$ cat src/rtl/tick_sched_pkg.sv
// Shared types and default constants for the tick scheduler.
// Channel states and the Basys 3 clock defaults live here so the top and channels agree.
package tick_sched_pkg;

    localparam int unsigned DefaultSysHz = 100_000_000;
    localparam int unsigned DefaultCntW  = 27;

    typedef enum logic [1:0] {
        IDLE,
        ARMED,
        RUN
    } ch_state_t;

endpackage

$ cat src/rtl/tick_channel.sv
// One tick channel: IDLE/ARMED/RUN state, latched divisor and a down counter.
// The first tick lands on the epoch-zero cycle; later ticks follow every div cycles.
module tick_channel
    import tick_sched_pkg::*;
#(
    parameter int unsigned CNT_W = DefaultCntW
) (
    input  logic             sysclk,
    input  logic             rst,
    input  logic             epoch_zero_next,
    input  logic             load,
    input  logic             load_en,
    input  logic [CNT_W-1:0] load_div,
    output logic             tick,
    output logic             active
);

    ch_state_t        state_q, state_d;
    logic [CNT_W-1:0] div_q, div_d;
    logic [CNT_W-1:0] cnt_q, cnt_d;

    always_ff @(posedge sysclk) begin
        if (rst) begin
            state_q <= IDLE;
            div_q   <= '0;
            cnt_q   <= '0;
        end else begin
            state_q <= state_d;
            div_q   <= div_d;
            cnt_q   <= cnt_d;
        end
    end

    always_comb begin
        state_d = state_q;
        div_d   = div_q;
        cnt_d   = cnt_q;

        case (state_q)
            IDLE: begin
                state_d = IDLE;
            end
            ARMED: begin
                if (epoch_zero_next) begin
                    state_d = RUN;
                    cnt_d   = '0;
                end
            end
            RUN: begin
                // cnt_q counts cycles remaining until the next tick.
                if (cnt_q == '0) begin
                    cnt_d = div_q - CNT_W'(1);
                end else begin
                    cnt_d = cnt_q - CNT_W'(1);
                end
            end
            default: begin
                state_d = IDLE;
            end
        endcase

        // A load overrides whatever the channel was doing.
        if (load) begin
            if (load_en) begin
                div_d = load_div;
                if (epoch_zero_next) begin
                    state_d = RUN;
                    cnt_d   = '0;
                end else begin
                    state_d = ARMED;
                end
            end else begin
                state_d = IDLE;
            end
        end
    end

    assign tick   = (state_q == RUN) && (cnt_q == '0);
    assign active = (state_q == RUN);

endmodule

$ cat src/rtl/tick_scheduler.sv
// Multi-channel clock-enable scheduler: shared epoch counter, config handshake and error check.
// Every output is decoded from registers and forced low while rst is high.
module tick_scheduler
    import tick_sched_pkg::*;
#(
    parameter int unsigned NUM_CH = 4,
    parameter int unsigned SYS_HZ = DefaultSysHz,
    parameter int unsigned CNT_W  = DefaultCntW,
    localparam int unsigned CH_W  = (NUM_CH > 1) ? $clog2(NUM_CH) : 1
) (
    input  logic              sysclk,
    input  logic              rst,
    input  logic              cfg_valid,
    output logic              cfg_ready,
    input  logic [CH_W-1:0]   cfg_ch,
    input  logic [CNT_W-1:0]  cfg_div,
    input  logic              cfg_en,
    output logic              cfg_err,
    output logic [NUM_CH-1:0] tick,
    output logic [NUM_CH-1:0] ch_active,
    output logic              sec_tick
);

    localparam int unsigned EP_W = (SYS_HZ > 1) ? $clog2(SYS_HZ) : 1;
    localparam logic [EP_W-1:0] EpLast = EP_W'(SYS_HZ - 1);

    logic [EP_W-1:0]   epoch_q, epoch_d;
    logic              epoch_last;
    logic              commit_q;
    logic              err_q;
    logic              accept;
    logic              req_bad;
    logic [NUM_CH-1:0] load;
    logic [NUM_CH-1:0] tick_raw;
    logic [NUM_CH-1:0] active_raw;

    assign epoch_last = (epoch_q == EpLast);
    assign epoch_d    = epoch_last ? '0 : epoch_q + EP_W'(1);

    // Ready is low for the commit cycle that follows each accept.
    assign cfg_ready = ~rst & ~commit_q;
    assign accept    = cfg_valid & cfg_ready;
    assign req_bad   = (32'(cfg_ch) >= NUM_CH) | (cfg_en & (cfg_div == '0));

    always_ff @(posedge sysclk) begin
        if (rst) begin
            epoch_q  <= '0;
            commit_q <= 1'b0;
            err_q    <= 1'b0;
        end else begin
            epoch_q  <= epoch_d;
            commit_q <= accept;
            err_q    <= accept & req_bad;
        end
    end

    always_comb begin
        load = '0;
        for (int i = 0; i < NUM_CH; i++) begin
            load[i] = accept & ~req_bad & (32'(cfg_ch) == i);
        end
    end

    for (genvar g = 0; g < NUM_CH; g++) begin : g_ch
        tick_channel #(
            .CNT_W(CNT_W)
        ) u_ch (
            .sysclk          (sysclk),
            .rst             (rst),
            .epoch_zero_next (epoch_last),
            .load            (load[g]),
            .load_en         (cfg_en),
            .load_div        (cfg_div),
            .tick            (tick_raw[g]),
            .active          (active_raw[g])
        );
    end

    assign tick      = tick_raw & {NUM_CH{~rst}};
    assign ch_active = active_raw & {NUM_CH{~rst}};
    assign sec_tick  = epoch_last & ~rst;
    assign cfg_err   = err_q & ~rst;

endmodule

$ cat config.mk
export PLATFORM = ihp-sg13g2
export DESIGN_NAME = tick_scheduler
export DESIGN_NICKNAME = d
export VERILOG_FILES = /design/src/rtl/tick_sched_pkg.sv /design/src/rtl/tick_channel.sv /design/src/rtl/tick_scheduler.sv
export SDC_FILE = /design/constraint.sdc
export NUM_CORES = 1
export LEC_CHECK = 0
export ABC_AREA = 1
export ABC_CLOCK_PERIOD_IN_PS = 4600
export BUFFER_PORTS_ARGS = -buffer_cell sg13g2_buf_2
export CAP_MARGIN = 0
export CORE_MARGIN = 18
export CORE_UTILIZATION = 45
export CTS_BUF_LIST = sg13g2_buf_4 sg13g2_buf_8 sg13g2_buf_16
export DETAILED_ROUTE_END_ITERATION = 7
export SLEW_MARGIN = 20
export SYNTH_ARGS = -nofsm -noshare
export SYNTH_HDL_FRONTEND = slang
export SYNTH_SLANG_ARGS = --single-unit
$ cat constraint.sdc
create_clock -name sysclk -period 4.6 [get_ports sysclk]
set_clock_uncertainty 0.1 [all_clocks]
set_input_delay 0.69 -clock sysclk [delete_from_list [all_inputs] [get_ports sysclk]]
set_output_delay 0.69 -clock sysclk [all_outputs]
set_load 0.05 [all_outputs]
# == After elaboration in Yosys (flattened, before gate mapping) ==
# Index checks and enable logic that the tools add are counted.
# op_classes
n_reduce_logical,19
muxes,35
bitwise_logic,16
add_sub_neg,9
n_eq_ne,20
# op_table
operator,n
two-way mux 27 bit,20
one-hot mux 27 bit (2 select lines),4
"subtractor 27 x 1 -> 27 bit, second input constant",8
zero test 27 bit,5
"adder 27 x 1 -> 27 bit, second input constant",1
"== test 27 bit, second input constant",1
one-hot mux 2 bit (2 select lines),4
AND reduction 2 bit,8
two-way mux 2 bit,7
"== test 2 bit, second input constant",6
"inequality test 3 x 2 -> 1 bit, second input constant",4
bitwise AND 1 bit,11
"== test 2 x 1 -> 1 bit, second input constant",5
bitwise AND 4 bit,2
"inequality test 2 x 1 -> 1 bit, second input constant",4
logical AND 1 bit,4
inverter 1 bit,3
zero test 2 bit,1
OR reduction 2 bit,1
# word_totals
reg_bits,253

# == Longest topological paths before layout ==
# Gate-level depths: netlist (run 1).
# depth
word_depth,7
mapped_depth,21
ltp_nobuf,21

# == Cells and area by module ==
# From an unflattened synthesis (run 1), not the netlist that was laid out.
# hier_totals
hier_cells,1771
area_unflattened_um2,25342.2
# modules_own_cells
mod,seq_area_each_um2,cells_per_inst,instances,area_each_um2
tick_channel,2743.4,397,4,5652.9
tick_scheduler,1420.7,183,1,2730.7

# == Worst setup path after synthesis (run 1) ==
# No wires, ideal clock.
# synth_timing
kind,input -> output
startpoint,in rst
endpoint,out tick[1]
path_buffers,1
arrival_ns,1.658
path_stages,3
path_slack_ns,2.152
path_cell_list,buf_1 -> nor2_1 -> nor2b_1
# synth_between
elab_chain_len,2
# synth_lines
element,line,text
from (decl),tick_scheduler.sv:12,"input logic rst,"
inverter 1 bit,tick_scheduler.sv:79,assign tick = tick_raw & {NUM_CH{~rst}};
bitwise AND 4 bit,tick_scheduler.sv:79,
to (decl),tick_scheduler.sv:19,"output logic [NUM_CH-1:0] tick,"
# Every way passes these cells.

# == Worst setup path after layout (run 1) ==
# layout_timing
startpoint,reg epoch_q[0]
endpoint,reg g_ch[2].u_ch.cnt_q[8]
# layout_between
elab_chain_len,6
# layout_lines
element,line,text
from (decl),tick_scheduler.sv:27,"logic [EP_W-1:0] epoch_q, epoch_d;"
from (signal assigned),tick_scheduler.sv:51,epoch_q <= epoch_d;
== test 27 bit *,tick_scheduler.sv:37,assign epoch_last = (epoch_q == EpLast);
two-way mux 27 bit,tick_channel.sv:44,if (epoch_zero_next) begin
one-hot mux 27 bit (2 select lines),tick_channel.sv:39,case (state_q)
two-way mux 27 bit,tick_channel.sv:66,if (epoch_zero_next) begin
two-way mux 27 bit,tick_channel.sv:64,if (load_en) begin
two-way mux 27 bit *,tick_channel.sv:63,if (load) begin
to (signal assigned),tick_channel.sv:30,cnt_q <= cnt_d;
to (decl),tick_channel.sv:20,"logic [CNT_W-1:0] cnt_q, cnt_d;"
# Every way passes the cells marked *; elsewhere a longest branch is shown, timed or not.
# A chain may end at the register's enable or synchronous reset.

==> results of run 1 <==
-- area by class of cell --
class                      count  area [um^2]
fill                        3035        25100
sequential                   253        12400
multi-input combinational   1109        10200
tie                          253         1840
clock buffer                  42         1690
timing repair buffer         149         1160
inverter                     179          976
-- critical path: cells and delay by family (launching register included) --
| family | cells | cell delay, ns |
|---|---|---|
| AOI/OAI and AO/OA | 2 | 0.41 |
| DFF | 1 | 0.20 |
| and+or+nand+nor | 9 | 0.84 |
| buffers and inverters | 5 | 0.88 |
-- placed cells by master (no fill, tap or decap), drive strengths merged, types with 24 or more instances in the layout --
master  count
a21oi     243
a22oi      76
buf       191
dfrbpq    253
inv       179
nand2     160
nand2b     24
nand3      37
nor2      212
nor2b      27
nor3       54
o21ai     151
tiehi     253
xnor2      35
-- metal layers --
metal | routed length (um) | vias up
Metal1 | - | 6113
Metal2 | 24500 | 5179
Metal3 | 22200 | 275
Metal4 | 1830 | 0
Metal5 | 0 | -
-- worst min-delay path by stage --
stage	startpoint	end
finish	epoch_q[0]	epoch_q[0]
global route	epoch_q[0]	epoch_q[0]
detailed placement	epoch_q[0]	epoch_q[0]
floorplan	epoch_q[0]	epoch_q[0]
CTS	epoch_q[0]	epoch_q[0]
global placement	epoch_q[0]	epoch_q[0]
-- kinds of logic (layout without fill, tap and decap cells) --
logic type | after synthesis | after routing | synth area share, %
other | 1 | 253 | 0.0300
XOR/XNOR | 57 | 57 | 3.42
flip-flops | 253 | 253 | 51.2
buffers and inverters | 265 | 370 | 6.73
AND/OR/NAND/NOR | 566 | 566 | 19.6
AO/OA/AOI/OAI | 486 | 486 | 19.0
-- metrics by stage --
stage | setup slack (ns) | area (um^2) | hold slack [ns] | power, W
2_1_floorplan | 2.15 | 26100 | 0.158 | 0.00325
3_3_place_gp | 1.90 | 26600 | 0.175 | 0.00332
3_5_place_dp | 1.83 | 26600 | 0.174 | 0.00332
4_1_cts | 1.98 | 28200 | 0.182 | 0.00512
5_1_grt | 1.76 | 28200 | 0.203 | 0.00524
6_report | 2.04 | 28200 | 0.180 | 0.00511
-- sequential cells by signal (all words and copies together), names as in the netlist --
register / flops
g_ch.u_ch.div_q: 108
g_ch.u_ch.cnt_q: 108
epoch_q: 27
commit_q: 1
err_q: 1
g_ch.u_ch.state_q: 8
-- power groups by stage --
stage,Combinational [W],Clock (W),Sequential (W)
finish,0.000288,0.00181,0.00302
global route,0.000322,0.00190,0.00302
CTS,0.000282,0.00183,0.00302
detailed placement,0.000281,0,0.00304
global placement,0.000277,0,0.00304
floorplan,0.000212,0,0.00304
==> metrics.cfg, run 1 <==
[worst_setup_path]
critPathRequiredTime_ns=4.67
start_kind=register
slowest_delay_ns=0.29
crit_end=g_ch[2].u_ch.cnt_q[8]
crit_path_top_delay_cell=inv_1
reg2reg_depth=16
path_cells=nand2_2 > nor2b_2 > nand2_2 > nor2b_2 > nand2_2 > nor2b_2 > nand2_2 > inv_1 > nand2_1 > inv_1 > a21oi_1 > buf_1 > buf_1 > buf_1 > a22oi_1 > nor2_1
r2r_end=g_ch[2].u_ch.cnt_q[8]
path_common_cell=nand2_2
startpoint=epoch_q[0]
reg2reg_slack_ns=2.04
arrival_ns=2.63
timing.rr.start=epoch_q[0]
worstSetupPathType=register to register
path_max_fanout=8
crit_path_end_kind=register

[die]
rows=61
n_tap_cell=0
initial_utilization_pct=45.4
fp.dieH_um=268
core_um2=53300
fp.dieArea_um2=71800
die_w_um=268
io_pins=44

[clock_tree]
cts_setup_buffers=0
clkTransAtPathRegs_ns=0.02
clk_latency_ns=0.29
hold_buffers=0
h-tree-depth=3
post_cts_resize_count=0
cts_buffers=41
numClockSinks=253
cts_tree=built
cts_max_path_buffers=3
ctsRootBufferMaster=buf_8

[grt]
grt_max_degree=9
grt.total_usage_pct=8.81
antenna_found_initial=0
grt_pass1_vias=11400
grt-ovfl-total=0
grt_util_metal2_pct=21.4
metal3_usage_pct=14.5
metal4_usage_pct=0.0777
grt_pass1_wl_um=75200
grt-busiest-layer=Metal2

[synthesis]
yosys.area.top_type=dfrbpq_1
syn_inst=1628
ys_warn_count=1
syn_avg_cell_area_um2=14.9
synth.cell_area_um2=24200
synthTopCellsByCount=253 x dfrbpq_1, 241 x a21oi_1, 201 x nor2_1
synth.distinct_cells=32
ys_ff_latch=253
yosysMostFrequentCell=dfrbpq_1
synth.area.top_cells=dfrbpq_1 51%, a21oi_1 9.0%, nor2_1 6.0%, o21ai_1 5.7%, nand2_1 4.4%
seq_area_frac_synth_pct=51.2
synth_top_flop_cell=dfrbpq_1
synth_top_area_share_pct=51.2

[power_and_ir_drop]
pwr-share-seq_pct=59.0
combPwrFrac_pct=5.6
p_sw_share_pct=16.4
clockPowerShare_pct=35.4
powerDensity_nw_per_um2=181
p_leak_nw=1700
net-switching-power_w=0.000840
internal_power_w=0.00427
ir_drop_mv=4.97

[placement]
routabilityCongestion=0.511
io_buffers=43
place_hpwl_um=38200
place_inst=1943

[detailed_routing]
drt_iter0_drc=673
drc=0
drt-total-wl_um=48600
vias=11600
dr.pass1.iters=5
routedWlPerCell_um=24.5
antenna_left=0
avgViaCountPerCell=5.83

[sta]
fin_tns_setup_ns=0
rsz0062_at_grt=no
fin_crit_sh_pct=55.6
hold_viol=0
min_period_ns=2.56
drv_fanout=0
slew_headroom_pct=83.6
setup_viol=0
max_slew.worst_pin.slew_ns=0.412
maxSlewViolCount=0
fmax_mhz=391

[cells_and_area]
final_core_util_pct=53.0
nNetsFinal=2019
area_growth_pct=16.6
antenna_cells=0
drive_above_1_share_pct=6.65
finalNonFillerCells=1985

[job]
max_cap_viol_count=0

[worst_hold_path]
worstHoldPathType=register to register
hold_path_depth=1

[run_status]
run_status=complete, no violations

Note: power is estimated with default switching activity, not from simulation.
==> run 2: changes to the inputs <==
- ABC_AREA: 1 -> 0
- ABC_CLOCK_PERIOD_IN_PS: 4600 -> 2500
- clock period: 4.6 -> 2.5 ns (I/O delays scaled with it)
==> metrics.cfg, run 2 <==
[synthesis]
synth.distinct_cells=38
synthTopCellsByCount=331 x nand2_1, 264 x a21oi_1, 253 x dfrbpq_1
synth.area.top_cells=dfrbpq_1 42%, nand2_1 8.1%, a21oi_1 8.1%, buf_1 3.9%, o21ai_1 3.7%
synth_top_flop_cell=dfrbpq_1
yosysMostFrequentCell=nand2_1
synth.cell_area_um2=29700
ys_ff_latch=253
seq_area_frac_synth_pct=41.8
syn_inst=2100
yosys.area.top_type=dfrbpq_1
ys_warn_count=1
syn_avg_cell_area_um2=14.1
synth_top_area_share_pct=41.8

[power_and_ir_drop]
p_leak_nw=2180
ir_drop_mv=19.0
powerDensity_nw_per_um2=293

[clock_tree]
hold_buffers=0
cts_buffers=41
clk_latency_ns=0.29
cts_max_path_buffers=3
cts_setup_buffers=0
ctsRootBufferMaster=buf_8
cts_tree=built
post_cts_resize_count=0
clkTransAtPathRegs_ns=0.03
numClockSinks=253
h-tree-depth=3

[die]
core_um2=64900
fp.dieH_um=293
fp.dieArea_um2=85700
io_pins=44
initial_utilization_pct=45.7
die_w_um=293
n_tap_cell=0
rows=67

[grt]
grt_pass1_vias=14600
antenna_found_initial=0
grt-ovfl-total=0
grt.total_usage_pct=9.62
grt_pass1_wl_um=98200
grt_max_degree=9

[cells_and_area]
layout_common_cells=331 x nand2_1, 264 x a21oi_1, 253 x dfrbpq_1, 253 x tiehi, 144 x buf_1
area_growth_pct=8.41
final_core_util_pct=49.5
drive_above_1_share_pct=6.09
design_area_um2=32200
nNetsFinal=2350
multiInputGateArea_um2=14300
final_common_cell=nand2_1
nFillCells=3845
antenna_cells=0
reg.largest.list=g_ch.u_ch.cnt_q x108, g_ch.u_ch.div_q x108, epoch_q x27
regArea_um2=12400

[worst_setup_path]
slowest_delay_ns=0.33
crit_path_top_delay_cell=nor4_1
crit_path_end_kind=output port
worstSetupPathType=register to output port
path_max_fanout=5
path_cells=nor4_1 > nand4_1 > or2_1 > or2_1 > nor2_1 > buf_2
path_common_cell=or2_1
start_kind=register
critPathRequiredTime_ns=2.03
arrival_ns=1.80

[sta]
fin_crit_sh_pct=91.2
hold_viol=0
max_slew.worst_pin.slew_ns=0.413
slew_headroom_pct=83.5
drv_fanout=0
fin_tns_setup_ns=0
rsz0062_at_grt=no
setup_ws_ns=0.220
fmax_mhz=439
min_period_ns=2.28
setup_viol=0
maxSlewViolCount=0

[worst_hold_path]
worstHoldPathType=input port to register

[run_status]
run_status=complete, no violations

[placement]
placed_cell_area_um2=30500
routabilityCongestion=0.487
pre_cts_ws_ns=0.184
place_hpwl_um=50100
io_buffers=43

[detailed_routing]
vias=14800
antenna_left=0
avgViaCountPerCell=6.38
metal2_length_um=31900
wl_metal3_um=28400
drc=0
drt-total-wl_um=63500
drt_iter0_drc=1028
dr.pass1.iters=5
routedWlPerCell_um=27.4
metal4_length_um=3290

[job]
max_cap_viol_count=0

run 2: cell count changes after synthesis, moves of 28 or more:
| cell | previous run | this run |
|---|---|---|
| nand3_1 | 37 | 81 |
| nand2_1 | 147 | 331 |
| buf_1 | 76 | 160 |
| or2_1 | 4 | 32 |
| nor2_1 | 201 | 131 |
| buf_4 | 2 | 31 |
| nor4_1 | 12 | 44 |
| and2_1 | 7 | 44 |
| o21ai_1 | 151 | 121 |
| or3_1 | 0 | 34 |
| a22oi_1 | 76 | 37 |
| buf_2 | 8 | 80 |
| inv_1 | 178 | 59 |
run 2: layout make-up:
cell class	instances	share of cell area (%)
clock buffer	42	5.25
timing repair buffer	204	4.96
inverter	59	0.999
tie	253	5.71
sequential	253	38.5
multi-input combinational	1505	44.5
run 2: power breakdown:
group	switching (W)	total, W	internal [W]
registers	0.0000179	0.00553	0.00551
clock network	0.00123	0.00339	0.00215
logic	0.000325	0.000491	0.000167
total	0.00157	0.00941	0.00783
run 2: critical path: cells and delay by family (launching register included):
family / cells / cell delay (ns)
and+or+nand+nor: 5 / 1.10
DFF: 1 / 0.21
buffers and inverters: 1 / 0.19
run 2: per-layer routing:
layer / share of wire, % / GRT usage (%)
Metal2: 50 / 23.3
Metal3: 45 / 15.6
Metal4: 5.2 / 0.255
Metal5: 0.0031 / 0
run 2: cells by family (layout without fill, tap and decap cells):
logic type                Yosys count  in the layout  share of synthesized area, %
other                               1            253                        0.0245
xor gates and xnor gates           31             31                          1.52
AOI/OAI and AO/OA                 484            484                          15.9
DFF                               253            253                          41.8
and+or+nand+nor                   965            965                          29.3
muxes                              25             25                          1.53
buffers and inverters             341            305                          9.91
run 2: path summary, 6_finish.rpt:
check / startpoint / endpoint / slack (ns) / cells past startpoint
max: g_ch[0].u_ch.cnt_q[11] / tick[0] / 0.22 / 6
min: cfg_div[3] / g_ch[0].u_ch.div_q[3] / 0.19 / 3
max reg2reg: g_ch[3].u_ch.cnt_q[0] / g_ch[3].u_ch.cnt_q[25] / 0.32 / 10
min reg2reg: g_ch[1].u_ch.cnt_q[17] / g_ch[1].u_ch.cnt_q[17] / 0.20 / 2
run 2: metrics by stage:
stage,total power (W),hold WS [ns],cells
6_report,0.00941,0.190,2316
5_1_grt,0.00963,0.168,2316
4_1_cts,0.00942,0.157,2314
3_5_place_dp,0.00606,0.190,2272
3_3_place_gp,0.00605,0.187,2272
2_1_floorplan,0.00596,0.169,2352
==> run 3: changes to the inputs <==
==> constraint.sdc (replaced) <==
create_clock -name sysclk -period 2.5 [get_ports sysclk]
set_clock_uncertainty 0.1 [all_clocks]
set_input_delay 0.75 -clock sysclk [delete_from_list [all_inputs] [get_ports sysclk]]
set_output_delay 0.75 -clock sysclk [all_outputs]
set_load 0.05 [all_outputs]
==> metrics.cfg, run 3 (synthesis results as in run 2) <==
[die]
die_w_um=293
core_um2=64900
initial_utilization_pct=45.7
fp.dieArea_um2=85700
n_tap_cell=0
fp.dieH_um=293
rows=67
io_pins=44

[placement]
placed_cell_area_um2=31400
routabilityCongestion=0.484
io_buffers=43
place_hpwl_um=51500
pre_cts_ws_ns=-0.0476

[sta]
min_period_ns=2.41
fmax_mhz=414
fin_crit_sh_pct=96.6
slew_headroom_pct=82.7
maxSlewViolCount=0
rsz0062_at_grt=yes
whs_ns=0.197
max_slew.worst_pin.slew_ns=0.433
setup_viol=0
hold_viol=0
drv_fanout=0
setup_ws_ns=0.0854

[grt]
antenna_found_initial=0
grt.total_usage_pct=9.79
grt_pass1_wl_um=99300
grt_pass1_vias=14700
grt-ovfl-total=0
grt_max_degree=9

[detailed_routing]
antenna_left=0
routedWlPerCell_um=27.2
drt_iter0_drc=1073
wl_metal3_um=28400
dr.pass1.iters=5
drt-total-wl_um=65000
drc=0
avgViaCountPerCell=6.28
metal4_length_um=3170
metal2_length_um=33300
vias=15000

[cells_and_area]
nNetsFinal=2424
layout_common_cells=331 x nand2_1, 264 x a21oi_1, 253 x dfrbpq_1, 253 x tiehi, 177 x buf_1
final_common_cell=nand2_1
area_growth_pct=11.6
antenna_cells=0
reg.largest.list=g_ch.u_ch.cnt_q x108, g_ch.u_ch.div_q x108, epoch_q x27
drive_above_1_share_pct=7.74
design_area_um2=33100
final_core_util_pct=51.0

[worst_setup_path]
slowest_delay_ns=0.32
worstSetupPathType=register to output port
critPathRequiredTime_ns=1.65
arrival_ns=1.56
crit_path_end_kind=output port
timing.rr.start=epoch_q[0]
path_cells=nand4_1 > nor4_2 > nand3_1 > nor2_1 > buf_2
startpoint=epoch_q[15]
start_kind=register
path_max_fanout=4
crit_path_top_delay_cell=nor4_2

[clock_tree]
h-tree-depth=3
cts_max_path_buffers=3
hold_buffers=0
clk_latency_ns=0.30
cts_tree=built
cts_buffers=41
ctsRootBufferMaster=buf_8
numClockSinks=253
clkTransAtPathRegs_ns=0.03

[worst_hold_path]
hold_start=g_ch[3].u_ch.cnt_q[16]
worstHoldPathType=register to register

[power_and_ir_drop]
combPwrFrac_pct=5.6
p_sw_share_pct=16.7
net-switching-power_w=0.00157
powerDensity_nw_per_um2=285
clockPowerShare_pct=35.7
internal_power_w=0.00785
ir_drop_mv=10.5
p_leak_nw=2130
pwr-share-seq_pct=58.7

[run_status]
run_status=complete, no violations

[job]
max_cap_viol_count=0

## run 3: critical path: cells and delay by family, from the launching register on
kind	cells	cell delay, ns
AND/OR/NAND/NOR	4	0.88
buffers and inverters	1	0.18
flip-flops	1	0.21
## run 3: final cells by class
type	instances	area, um^2
inverters	59	321
multi-input cells	1505	14400
repair buffers	278	2520
flip-flops and latches	253	12400
clock buffers	42	1690
fillers	3814	31800
tie cells	253	1840
## run 3: metrics by stage
stage | instances | TNS [ns] | power [W]
floorplan | 2352 | 0 | 0.00596
global placement | 2347 | -0.0414 | 0.00608
detailed placement | 2347 | -0.367 | 0.00609
CTS | 2389 | 0 | 0.00945
global route | 2390 | -0.0749 | 0.00967
finish | 2390 | 0 | 0.00943
## run 3: worst paths after layout
check / slack (ns) / end / cells past startpoint
max: 0.09 / sec_tick / 5
min: 0.20 / g_ch[3].u_ch.cnt_q[16] / 2
max reg2reg: 0.34 / g_ch[0].u_ch.cnt_q[25] / 9
min reg2reg: 0.20 / g_ch[3].u_ch.cnt_q[16] / 2
## run 3: power groups by stage
stage | combinational (W) | clock [W] | sequential, W
floorplan | 0.000390 | 0 | 0.00557
global placement | 0.000504 | 0 | 0.00558
detailed placement | 0.000513 | 0 | 0.00558
CTS | 0.000515 | 0.00341 | 0.00553
global route | 0.000579 | 0.00356 | 0.00553
finish | 0.000529 | 0.00337 | 0.00553
## run 3: timing repair
| action | CTS | global route |
|---|---|---|
| gates resized for setup | 0 | 3 |
| setup buffers | 0 | 1 |
| setup endpoints to repair | 0 | 4 |
## run 3: per-layer routing
metal | vias up | share of wire (%) | global-route usage, %
Metal4 | 21 | 4.9 | 0.491
Metal5 | - | 0.31 | 0
Metal2 | 6834 | 51 | 23.9
Metal3 | 500 | 44 | 15.6
Metal1 | 7644 | - | -
